[src/rtl/alu_share_arb_if.sv]
// ---------------------------------------------------------------------------
// alu_share_arb_if : request/response bundle between two issuers and the arbiter
// Rev 1.0
// ---------------------------------------------------------------------------
`default_nettype none

interface alu_share_arb_if #(
  parameter int W = 32
);
  logic [1:0]        req_valid;
  logic [1:0]        req_ready;
  logic [1:0][W-1:0] req_a;
  logic [1:0][W-1:0] req_b;
  logic [1:0][2:0]   req_f;
  logic [1:0]        resp_valid;
  logic [1:0]        resp_ready;
  logic [W-1:0]      resp_y;
  logic              resp_cout;
  logic              resp_ovf;
  logic              busy;

  modport slave (
    input  req_valid, req_a, req_b, req_f, resp_ready,
    output req_ready, resp_valid, resp_y, resp_cout, resp_ovf, busy
  );

  modport master (
    output req_valid, req_a, req_b, req_f, resp_ready,
    input  req_ready, resp_valid, resp_y, resp_cout, resp_ovf, busy
  );
endinterface

`default_nettype wire

[src/rtl/alu_share_arb.sv]
// ---------------------------------------------------------------------------
// alu_share_arb : two-requester round-robin sequencer time-sharing one alu32.
// Optional macro ALU_SHARE_ARB_FLAGS_EN registers Cout/Overflow onto the response.
// Rev 1.0
// ---------------------------------------------------------------------------
`default_nettype none

module alu32 (
  input  wire logic [31:0] i_a,
  input  wire logic [31:0] i_b,
  input  wire logic [2:0]  i_f,
  output logic      [31:0] o_y,
  output logic             o_cout,
  output logic             o_ovf
);
  logic [31:0] w_bb;
  logic [32:0] w_sum;

  assign w_bb  = i_f[2] ? ~i_b : i_b;
  assign w_sum = {1'b0, i_a} + {1'b0, w_bb} + {32'b0, i_f[2]};

  always_comb begin
    o_y = '0;
    case (i_f[1:0])
      2'b00:   o_y = i_a & w_bb;
      2'b01:   o_y = i_a | w_bb;
      2'b10:   o_y = w_sum[31:0];
      default: o_y = {31'b0, w_sum[31]};
    endcase
  end

  assign o_cout = w_sum[32];
  // Comparing A against the possibly-inverted B gives the ADD or SUB overflow rule.
  assign o_ovf  = (i_a[31] == w_bb[31]) && (w_sum[31] != i_a[31]);
endmodule

module alu_share_arb #(
  parameter int W = 32
) (
  input  wire logic       clk,
  input  wire logic       reset,
  alu_share_arb_if.slave  bus
);
  if (W != 32) begin : g_width_check
    $error("alu_share_arb: W must be 32 to match alu32");
  end

  typedef enum logic [1:0] {
    S_IDLE = 2'd0,
    S_EXEC = 2'd1,
    S_RESP = 2'd2
  } state_t;

  state_t       r_state;
  state_t       w_next;
  logic         r_last_grant;
  logic         r_owner;
  logic [W-1:0] r_a;
  logic [W-1:0] r_b;
  logic [2:0]   r_f;
  logic [W-1:0] r_y;

  logic         w_winner;
  logic         w_accept;
  logic [1:0]   w_req_ready;
  logic [1:0]   w_resp_valid;
  logic [W-1:0] w_alu_y;
  logic         w_alu_cout;
  logic         w_alu_ovf;

  // On a tie the requester that did not win last time gets the grant.
  always_comb begin
    w_winner = 1'b0;
    case (bus.req_valid)
      2'b10:   w_winner = 1'b1;
      2'b11:   w_winner = ~r_last_grant;
      default: w_winner = 1'b0;
    endcase
  end

  always_comb begin
    w_next       = r_state;
    w_accept     = 1'b0;
    w_req_ready  = 2'b00;
    w_resp_valid = 2'b00;
    case (r_state)
      S_IDLE: begin
        if (!reset && (bus.req_valid != 2'b00)) begin
          w_req_ready[w_winner] = 1'b1;
          w_accept              = 1'b1;
          w_next                = S_EXEC;
        end
      end
      S_EXEC: w_next = S_RESP;
      S_RESP: begin
        w_resp_valid[r_owner] = 1'b1;
        if (bus.resp_ready[r_owner]) begin
          w_next = S_IDLE;
        end
      end
      default: w_next = S_IDLE;
    endcase
  end

  always_ff @(posedge clk) begin
    if (reset) begin
      r_state      <= S_IDLE;
      r_last_grant <= 1'b1;
      r_owner      <= 1'b0;
      r_a          <= '0;
      r_b          <= '0;
      r_f          <= '0;
      r_y          <= '0;
    end else begin
      r_state <= w_next;
      if (w_accept) begin
        r_a          <= bus.req_a[w_winner];
        r_b          <= bus.req_b[w_winner];
        r_f          <= bus.req_f[w_winner];
        r_owner      <= w_winner;
        r_last_grant <= w_winner;
      end
      if (r_state == S_EXEC) begin
        r_y <= w_alu_y;
      end
    end
  end

  // The ALU only ever sees the captured operands, so the request payload may move freely.
  alu32 u_alu (
    .i_a    (r_a),
    .i_b    (r_b),
    .i_f    (r_f),
    .o_y    (w_alu_y),
    .o_cout (w_alu_cout),
    .o_ovf  (w_alu_ovf)
  );

`ifdef ALU_SHARE_ARB_FLAGS_EN
  logic r_cout;
  logic r_ovf;

  always_ff @(posedge clk) begin
    if (reset) begin
      r_cout <= 1'b0;
      r_ovf  <= 1'b0;
    end else if (r_state == S_EXEC) begin
      r_cout <= w_alu_cout;
      r_ovf  <= w_alu_ovf;
    end
  end

  assign bus.resp_cout = r_cout;
  assign bus.resp_ovf  = r_ovf;
`else
  logic w_unused_flags;
  assign w_unused_flags = w_alu_cout ^ w_alu_ovf;
  assign bus.resp_cout  = 1'b0;
  assign bus.resp_ovf   = 1'b0;
`endif

  assign bus.req_ready  = w_req_ready;
  assign bus.resp_valid = w_resp_valid;
  assign bus.resp_y     = r_y;
  assign bus.busy       = (r_state != S_IDLE);
endmodule

`default_nettype wire

[src/flat_wrapper.sv]
// flat-port wrapper written by rule: the top's interface ports become plain ports
module alu_share_arb_flat 
#(
  parameter int W = 32
)
  (clk, reset, bus_req_valid, bus_req_a, bus_req_b, bus_req_f, bus_resp_ready, bus_req_ready, bus_resp_valid, bus_resp_y, bus_resp_cout, bus_resp_ovf, bus_busy);
  alu_share_arb_if #(.W(W)) bus_i ();
  input  wire logic clk;
  input  wire logic reset;
  input wire logic [$bits(bus_i.req_valid)-1:0] bus_req_valid;
  input wire logic [$bits(bus_i.req_a)-1:0] bus_req_a;
  input wire logic [$bits(bus_i.req_b)-1:0] bus_req_b;
  input wire logic [$bits(bus_i.req_f)-1:0] bus_req_f;
  input wire logic [$bits(bus_i.resp_ready)-1:0] bus_resp_ready;
  output wire logic [$bits(bus_i.req_ready)-1:0] bus_req_ready;
  output wire logic [$bits(bus_i.resp_valid)-1:0] bus_resp_valid;
  output wire logic [$bits(bus_i.resp_y)-1:0] bus_resp_y;
  output wire logic [$bits(bus_i.resp_cout)-1:0] bus_resp_cout;
  output wire logic [$bits(bus_i.resp_ovf)-1:0] bus_resp_ovf;
  output wire logic [$bits(bus_i.busy)-1:0] bus_busy;
  assign bus_i.req_valid = bus_req_valid;
  assign bus_i.req_a = bus_req_a;
  assign bus_i.req_b = bus_req_b;
  assign bus_i.req_f = bus_req_f;
  assign bus_i.resp_ready = bus_resp_ready;
  assign bus_req_ready = bus_i.req_ready;
  assign bus_resp_valid = bus_i.resp_valid;
  assign bus_resp_y = bus_i.resp_y;
  assign bus_resp_cout = bus_i.resp_cout;
  assign bus_resp_ovf = bus_i.resp_ovf;
  assign bus_busy = bus_i.busy;
  alu_share_arb #(.W(W)) u_core (.clk(clk), .reset(reset), .bus(bus_i));
endmodule
[config.mk]
export PLATFORM = ihp-sg13g2
export DESIGN_NAME = alu_share_arb_flat
export DESIGN_NICKNAME = d
export VERILOG_FILES = /design/src/rtl/alu_share_arb_if.sv /design/src/rtl/alu_share_arb.sv /design/src/flat_wrapper.sv
export SDC_FILE = /design/constraint.sdc
export NUM_CORES = 1
export LEC_CHECK = 0
export BUFFER_PORTS_ARGS = -buffer_cell sg13g2_buf_2
export CAP_MARGIN = 10
export CORE_MARGIN = 22
export CORE_UTILIZATION = 45
export CTS_CLUSTER_SIZE = 6
export DETAILED_ROUTE_END_ITERATION = 10
export PLACE_DENSITY_LB_ADDON = 0.05
export SYNTH_ARGS = -nofsm -noshare
export SYNTH_HDL_FRONTEND = slang
export SYNTH_SLANG_ARGS = --single-unit
[constraint.sdc]
create_clock -name clk -period 3.4 [get_ports clk]
set_clock_uncertainty 0.1 [all_clocks]
set_input_delay 0.51 -clock clk [delete_from_list [all_inputs] [get_ports clk]]
set_output_delay 0.51 -clock clk [all_outputs]
set_load 0.005 [all_outputs]
Word-level counts from Yosys, hierarchy flattened. Index checks and enable logic that the tools add are counted.

Logic and storage cells: 57. Bits of input ports: 140. Bits in registers: 103.

Add/sub/neg operators: 2. Multiplexer cells: 23. Order comparisons: 4. Equal/unequal tests: 8. Bitwise operators: 4. Reductions and logical operators: 9.

Operator list (number): $mux 32 (5); $pmux 32 s3 (1); $add 32x1->32 (1); $add 32x32->32 (1); $and 32x32->32 (1); $not 32->32 (1); $or 32x32->32 (1); $mux 2 (5); $eq 2x2->1 const B (4); $mux 1 (6); $mux 3 (2); $pmux 2 s3 (1); $eq 2x1->1 const B (2); $logic_not 2->1 (2); $lt 1x2->1 const B (2); $ne 2x1->1 const B (2); $reduce_bool 2->1 (2); $logic_and 1x1->1 (3); $demux 1 s1 (2); $ge 1x1->1 const B (2); $pmux 1 s2 (1); $reduce_and 2->1 (1); $logic_not 1->1 (1); $not 1->1 (1).

Logic depth before layout (Yosys ltp). Gate-level depths: netlist of the first run.

Depth after elaboration: 8. Gate-level depth with buffers: 20. Depth with buffers taken out: 15.

By module. A second synthesis of the first run with hierarchy kept.

Cells, all modules: 1491. Area, all modules: 18543.7 um^2.

Modules (own cells, without submodules): alu32 (area each 9419.0 um^2, instances 1, cells an instance 946, sequential area each 0.0 um^2); alu_share_arb (area each 9124.6 um^2, instances 1, cells an instance 545, sequential area each 5045.8 um^2).

Least setup slack after synthesis of the first run. No wires, ideal clock.

Path type: flip-flop to flip-flop. Start: register u_core.r_f[2]. End: register u_core.r_y[31], in the netlist u_core.bus.resp_y[31]. Cell stages (with the launch flop): 18. Setup time: 0.123 ns. Arrival: 2.409 ns. Slack: 0.767 ns. Path buffers: 2. Cell sequence: dfrbpq_1 > buf_16 > buf_8 > xor2_1 > xnor2_1 > a21oi_2 > nand3_1 > a21o_2 > a21oi_2 > a22oi_1 > a221oi_1 > nor4_1 > nor4_2 > and2_1 > a22oi_1 > mux2_1 > a221oi_1 > nor3_1.

Word-level cells in the longest chain between the ends: 4. Elaborated cells between the ends (all ways): 6. Classes of those cells: add/sub (2); mux (2); bitwise (2).

Ends and longest elaborated chain: start, declared (line alu_share_arb.sv:60) `logic [2:0] r_f;`; start signal, assigned (line alu_share_arb.sv:119) `r_f <= bus.req_f[w_winner];`; $mux 32 (line alu_share_arb.sv:19) `assign w_bb = i_f[2] ? ~i_b : i_b;`; $add 32x32->32 (line alu_share_arb.sv:20) `assign w_sum = {1'b0, i_a} + {1'b0, w_bb} + {32'b0, i_f[2]};`; $add 32x1->32 (line alu_share_arb.sv:20); $pmux 32 s3 * (line alu_share_arb.sv:24) `case (i_f[1:0])`; end signal, assigned (line alu_share_arb.sv:124) `r_y <= w_alu_y;`; end, declared (line alu_share_arb.sv:61) `logic [W-1:0] r_y;`.

Mark *: on every way between the ends. The rest lies on a longest branch, timed or not. A chain may end at the register's enable or synchronous reset.

Worst setup path in the final report of the first run.
Start: register u_core.r_f[2]. End: register u_core.r_y[16], in the netlist u_core.bus.resp_y[16].

The elaborated chain is that of the path after synthesis.

==> metrics.md, run 1 <==
| Metric | Value |
|---|---|
| Status | `complete, but fails checks` |
| Failing checks | `max-fanout violations` |
| Root buf cell | `buf_8` |
| Detail Route Metal4 WL | `887 µm` |
| Clk pin slew, worst setup/hold paths | `about 30 ps` |
| Worst r2r src | `u_core.r_f[2]$_SDFFE_PP0P_` |
| IO buf count | `between 150 and 200` |
| Average vias per placed instance | `a little under 6` |
| Crit Path Class | `reg2reg` |
| Number of global-route vias before repair | `between 10000 and 15000` |
| Layout Nets | `approximately 1800` |
| Critical Path RT | `~3500 ps` |
| Post-Route WL | `roughly 41 mm` |
| Pins over their fanout limit | `1` |
| Power Density | `between 150 and 200 nW/µm²` |
| Worst hold path startpoint | `u_core.bus.resp_y[9]$_SDFFE_PP0P_` |
| Share of layout cells above drive strength 1 | `12.1%` |
| Syn avg cell area | `approximately 13 µm²` |
| Initial Util | `between 40% and 50%` |
| DRC Markers | `0` |
| Clk buf depth | `2` |
| Ys flop type | `dfrbpq_1` |
| Worst Hold Class | `reg2reg` |
| Total Routing Usage GR | `a little under a tenth` |
| Yosys top cell area share | `29.0%` |
| Synth top cells by count | `nor2_1 (266), nor3_1 (126), o21ai_1 (112)` |
| Die area | `about 58000 µm²` |
| TritonCTS clock tree | `done` |
| Seq/Total Area, Yosys | `about 29%` |
| Max_slew headroom | `81.6%` |
| Antenna cells | `0` |
| Slew Viols, Final | `0` |
| # IOs | `179` |
| Area contributors post-synth | `dfrbpq_1 (29%), nor2_1 (11%), mux2_1 (8.4%), nor3_1 (6.6%), o21ai_1 (5.8%)` |
| Clock period minus worst slack | `approximately 3200 ps` |
| RSZ-0062 raised after global routing | `no` |
| Metal3 wire len | `20.7 mm` |
| Synth Register Bits | `between 100 and 150` |
| Post-Synthesis Cell Area | `17400 µm²` |
| Die Wd | `between 200 and 250 µm` |
| Pre-antenna DRT Iters | `5` |
| Lkg Pwr | `approximately 1200 nW` |
| Most numerous cell in the Yosys netlist | `nor2_1` |
| CTS Buf Count | `17` |
| WL/cell | `24.0 µm` |
| Wl on Metal2 | `roughly 19 mm` |
| Post-DP Area | `roughly 20000 µm²` |
| Ys Warns | `1` |
| Hold-fix buffers, CTS | `0` |
| Initial antenna violation count | `0` |
| Core area | `37800 µm²` |
| Highest Clock Rate | `317 MHz` |
| Crit-path max FO | `8` |
| Slew @ Worst Pin | `461 ps` |
| Element type at the critical path end | `flop` |
| DRT iter0 DRCs | `approximately 420` |
| Final setup TNS | `0 ps` |
| Syn-to-layout area delta | `16.7%` |
| CP arrival | `between 3000 and 4000 ps` |
| Critical Path Source | `u_core.r_f[2]$_SDFFE_PP0P_` |
| H-tree depth | `4` |
| Startpoint types | `flop` |
| Post-synth top area cell | `dfrbpq_1` |
| ANT nets after route | `0` |
| Clock sink count | `103` |
| Grt total ovfl | `0` |
| Final instance area | `around 20000 µm²` |
| Final total power | `~4.0 mW` |
| N_taps | `0` |
| # rows | `between 50 and 60` |
| Via count | `approximately 9800` |
| DP Wirelength | `33.3 mm` |
| Cells after synthesis | `between 1000 and 1500` |
| Number of max-cap violations | `0` |
| # fillers | `between 2000 and 2500` |
| Gpl congestion | `about 0.58` |
| VDD IR max | `2930 µV` |
| Tcrit/Tclk final | `between 90% and 100%` |
| Final setup viols | `0` |
| Die height | `241 µm` |
| Hold Violations, Final | `0` |
| Synth unique cells | `36` |
| Largest net degree at the start of global routing | `17` |
| Clk Latency, worst-skew pair | `about 310 ps` |
| First-pass GRT wire length | `about 63 mm` |
==> power breakdown <==
part | switching (mW) | internal (mW)
Clock | 0.382 | 0.713
Sequential | 0.0940 | 1.79
Combinational | 0.581 | 0.431
Total | 1.06 | 2.93
==> critical path, cell delays in order, from the launching register on <==
cell      delay (ps)
dfrbpq_1         260
buf_1            200
buf_1            200
nor2_1            70
a22oi_1          100
nand4_1          160
a22oi_1          150
a22oi_1          100
or4_1            290
a21oi_1          140
a22oi_1          130
or4_1            260
a21oi_1          130
a22oi_1          130
or3_1            180
a21oi_1          150
a21oi_1          110
nor4_1           140
==> registers in the layout, summed over array words and instances, names as in the netlist <==
signal               flops
u_core.r_f               3
u_core.r_b              32
u_core.bus.resp_y       32
u_core.r_a              32
u_core.r_owner           1
u_core.r_state           2
u_core.r_last_grant      1
==> repair_timing <==
action                                  4_1_cts  5_1_grt
endpoints found under the setup margin        0        4
setup buffers                                 0        1
resized for setup                             0        1
==> cells by family after synthesis <==
logic type             Yosys count  synth area share [%]
AO/OA/AOI/OAI                  289                  16.5
multiplexers                    81                  8.44
AND/OR/NAND/NOR                653                  31.2
other                            2                0.0834
XOR/XNOR                        73                  6.09
buffers and inverters          189                  8.74
flip-flops                     103                  29.0
==> final cells by class <==
cell class                 count  area, µm²  area share (%)
clock buffer                  17        749            3.69
clock inverter                 9       49.0           0.241
inverter                      45        250            1.23
multi-input combinational   1096      10800            53.3
sequential                   103       5050            24.8
tie                          105        762            3.75
timing repair buffer         314       2630            12.9
==> cell usage in the layout (no fill, tap or decap), types with 8 or more instances in the layout <==
cell type | synthesis | routed
nor2b_1 | 23 | 23
dfrbpq_1 | 103 | 103
and2_1 | 13 | 13
o21ai_1 | 112 | 112
or2_1 | 25 | 25
a21o_1 | 19 | 19
nor4_1 | 8 | 8
inv_1 | 44 | 53
nor2_1 | 266 | 266
nand4_1 | 11 | 11
nor3_1 | 126 | 125
a221oi_1 | 16 | 16
tiehi | 1 | 103
nand2_1 | 92 | 92
nand2b_1 | 29 | 29
mux2_1 | 81 | 81
buf_16 | 1 | 16
xnor2_1 | 38 | 38
buf_1 | 111 | 134
a22oi_1 | 40 | 40
xor2_1 | 35 | 35
buf_2 | 23 | 178
a21oi_1 | 99 | 99
nand3_1 | 36 | 36
==> routing by layer <==
layer / track usage, % / up-vias / part of all wire [%]
Metal5: 0 / - / 0.044
Metal3: 16.9 / 163 / 51
Metal1: - / 5270 / -
Metal4: 0.0377 / 2 / 2.2
Metal2: 20.2 / 4373 / 47
==> metrics by stage <==
stage | util (%) | setup slack, ps | cells | hold WS [ps]
2_1_floorplan | - | 767 | 1493 | 199
3_3_place_gp | 51.5 | 341 | 1662 | 210
3_5_place_dp | 51.5 | 249 | 1662 | 208
4_1_cts | 53.6 | 223 | 1688 | 218
5_1_grt | 53.7 | 3.55 | 1689 | 236
6_report | 53.7 | 243 | 1689 | 213
==> final timing paths <==
| check | end | slack, ps | cells after the start |
|---|---|---|---|
| max | u_core.bus.resp_y[16]$_SDFFE_PP0P_ | 240 | 17 |
| min | u_core.bus.resp_y[9]$_SDFFE_PP0P_ | 210 | 2 |
| max reg2reg | u_core.bus.resp_y[16]$_SDFFE_PP0P_ | 240 | 17 |
| min reg2reg | u_core.bus.resp_y[9]$_SDFFE_PP0P_ | 210 | 2 |
No activity file was read; power rests on OpenSTA's default activity.
==> run 2, diff against run 1 <==
Settings changed: SYNTH_HIERARCHICAL set to 1.
==> metrics.md, run 2 <==
| Metric | Value |
|---|---|
| Dpl ws | `approximately 370 ps` |
| Final setup viols | `0` |
| Worst Hold Class | `reg2reg` |
| Slew @ Worst Pin | `roughly 430 ps` |
| Syn-to-layout area delta | `13.1%` |
| Status | `complete, but fails checks` |
| Post_cts resized | `0` |
| GRT Metal4 Usage | `less than 1%` |
| Fin cells | `1783` |
| CP arrival | `3200 ps` |
| DP Wirelength | `between 30 and 40 mm` |
| Via count | `approximately 11000` |
| Seq pwr share | `a little under half` |
| Startpoint types | `flop` |
| Pins over their fanout limit | `1` |
| Crit-path max FO | `8` |
| Pre-antenna DRT Iters | `4` |
| Gpl congestion | `approximately 0.58` |
| Clk pin slew, worst setup/hold paths | `40 ps` |
| Core area | `slightly above 40000 µm²` |
| Layout Nets | `around 1900` |
| Failing checks | `max-fanout violations` |
| Post-Synthesis Cell Area | `approximately 18000 µm²` |
| Total Routing Usage GR | `under 10%` |
| Clock period minus worst slack | `3090 ps` |
| Hold-fix buffers, CTS | `0` |
| Comb pwr share | `around a quarter` |
| Cells after DPL | `approximately 1800` |
| Clk pwr share | `28.3%` |
| Antenna cells | `0` |
| Ys Warns | `5` |
| Number of max-cap violations | `0` |
| Sw frac | `a little over a quarter` |
| Initial antenna violation count | `0` |
| IO buf count | `roughly 180` |
| Lkg Pwr | `approximately 1300 nW` |
| RSZ-0062 raised after global routing | `no` |
| GR Util Metal2 | `about a fifth` |
| Largest net degree at the start of global routing | `17` |
| Critical Path RT | `approximately 3500 ps` |
| Post-Route WL | `roughly 44 mm` |
| Initial Util | `a little under half` |
| Max_slew headroom | `82.9%` |
| Clock sink count | `103` |
| Slew Viols, Final | `0` |
| # IOs | `179` |
| Die Wd | `about 250 µm` |
| Final total power | `3.92 mW` |
| Average vias per placed instance | `around 6.0` |
| Core Util, Final | `~52%` |
| Die area | `a little over 60000 µm²` |
| Number of global-route vias before repair | `~11000` |
| Crit Path Class | `reg2reg` |
| H-tree depth | `4` |
| Int Power | `between 2 and 3 mW` |
| # rows | `53` |
| Final setup TNS | `0 ps` |
| DRT iter0 DRCs | `449` |
| Metal3 usage | `roughly 19%` |
| Post-CTS Setup Bufs | `0` |
| Element type at the critical path end | `flop` |
| Clk Latency, worst-skew pair | `320 ps` |
| Most common cell after layout, fill and taps aside | `nand2_1` |
| DRC Markers | `0` |
| Highest Clock Rate | `roughly 320 MHz` |
| Grt total ovfl | `0` |
| Worst setup margin | `approximately 310 ps` |
| Share of layout cells above drive strength 1 | `12.3%` |
| # fillers | `2533` |
| N_taps | `0` |
| Die height | `247 µm` |
| Psw | `approximately 1.1 mW` |
| GR peak layer | `Metal3` |
| VDD IR max | `slightly above 8000 µV` |
| Cells after synthesis | `~1500` |
| WL/cell | `about 25 µm` |
| Most frequent cells in the layout | `nand2_1 (228), a21oi_1 (191), buf_2 (177)` |
| ANT nets after route | `0` |
| Clk buf depth | `2` |
| Tcrit/Tclk final | `91.0%` |
| First-pass GRT wire length | `between 60 and 70 mm` |
| Power Density | `between 150 and 200 nW/µm²` |
| CTS Buf Count | `17` |
| Root buf cell | `buf_8` |
| TritonCTS clock tree | `done` |
| Syn avg cell area | `approximately 12 µm²` |
| Hold Violations, Final | `0` |
==> run 2: layer usage <==
| metal | up-vias | routed length (µm) |
|---|---|---|
| Metal3 | 188 | 24700 |
| Metal5 | - | 38 |
| Metal4 | 8 | 825 |
| Metal1 | 5675 | - |
| Metal2 | 4860 | 18900 |
==> run 2: worst max-delay path: stages, from the launching register on <==
cell	delay, ps
dfrbpq_1	280
buf_2	190
buf_1	180
buf_1	190
buf_1	190
buf_1	180
buf_1	180
xor2_1	270
nand2_1	130
o21ai_1	130
inv_1	90
a21oi_1	90
a21oi_1	60
a21oi_1	130
a21oi_2	130
nand4_1	80
mux2_1	100
nand3_1	80
nor3_2	100
nand2_1	60
a21oi_1	60
==> run 2: power groups by stage <==
stage / registers (mW) / logic (mW) / clock network [mW]
after global placement: 1.87 / 0.938 / 0
after CTS: 1.86 / 0.949 / 1.13
after detailed placement: 1.87 / 0.944 / 0
after floorplan: 1.81 / 0.797 / 0
after global routing: 1.87 / 1.07 / 1.19
final: 1.85 / 0.957 / 1.11
==> run 2: metrics by stage <==
step | hold slack, ps | cell area, µm²
global route | 184 | 20900
finish | 195 | 20900
floorplan | 179 | 19200
detailed placement | 190 | 20100
global placement | 188 | 20100
CTS | 199 | 20900
==> run 2: final timing paths <==
check,from,end,slack [ps],cells past startpoint
setup / recovery,u_core/r_f[2]$_SDFFE_PP0P_,u_core/bus.resp_y[0]$_SDFFE_PP0P_,310,20
hold / removal,u_core/bus.resp_y[13]$_SDFFE_PP0P_,u_core/bus.resp_y[13]$_SDFFE_PP0P_,200,2
setup reg to reg,u_core/r_f[2]$_SDFFE_PP0P_,u_core/bus.resp_y[0]$_SDFFE_PP0P_,310,20
hold reg to reg,u_core/bus.resp_y[13]$_SDFFE_PP0P_,u_core/bus.resp_y[13]$_SDFFE_PP0P_,200,2
==> run 2: area by class of cell <==
class                   count  area, µm²  area share (%)
clock inverters             9       49.0           0.234
inverters                 116        640            3.06
multi-input cells        1105      11000            52.4
clock buffers              17        749            3.59
flip-flops and latches    103       5050            24.1
repair buffers            328       2700            12.9
tie cells                 105        762            3.65
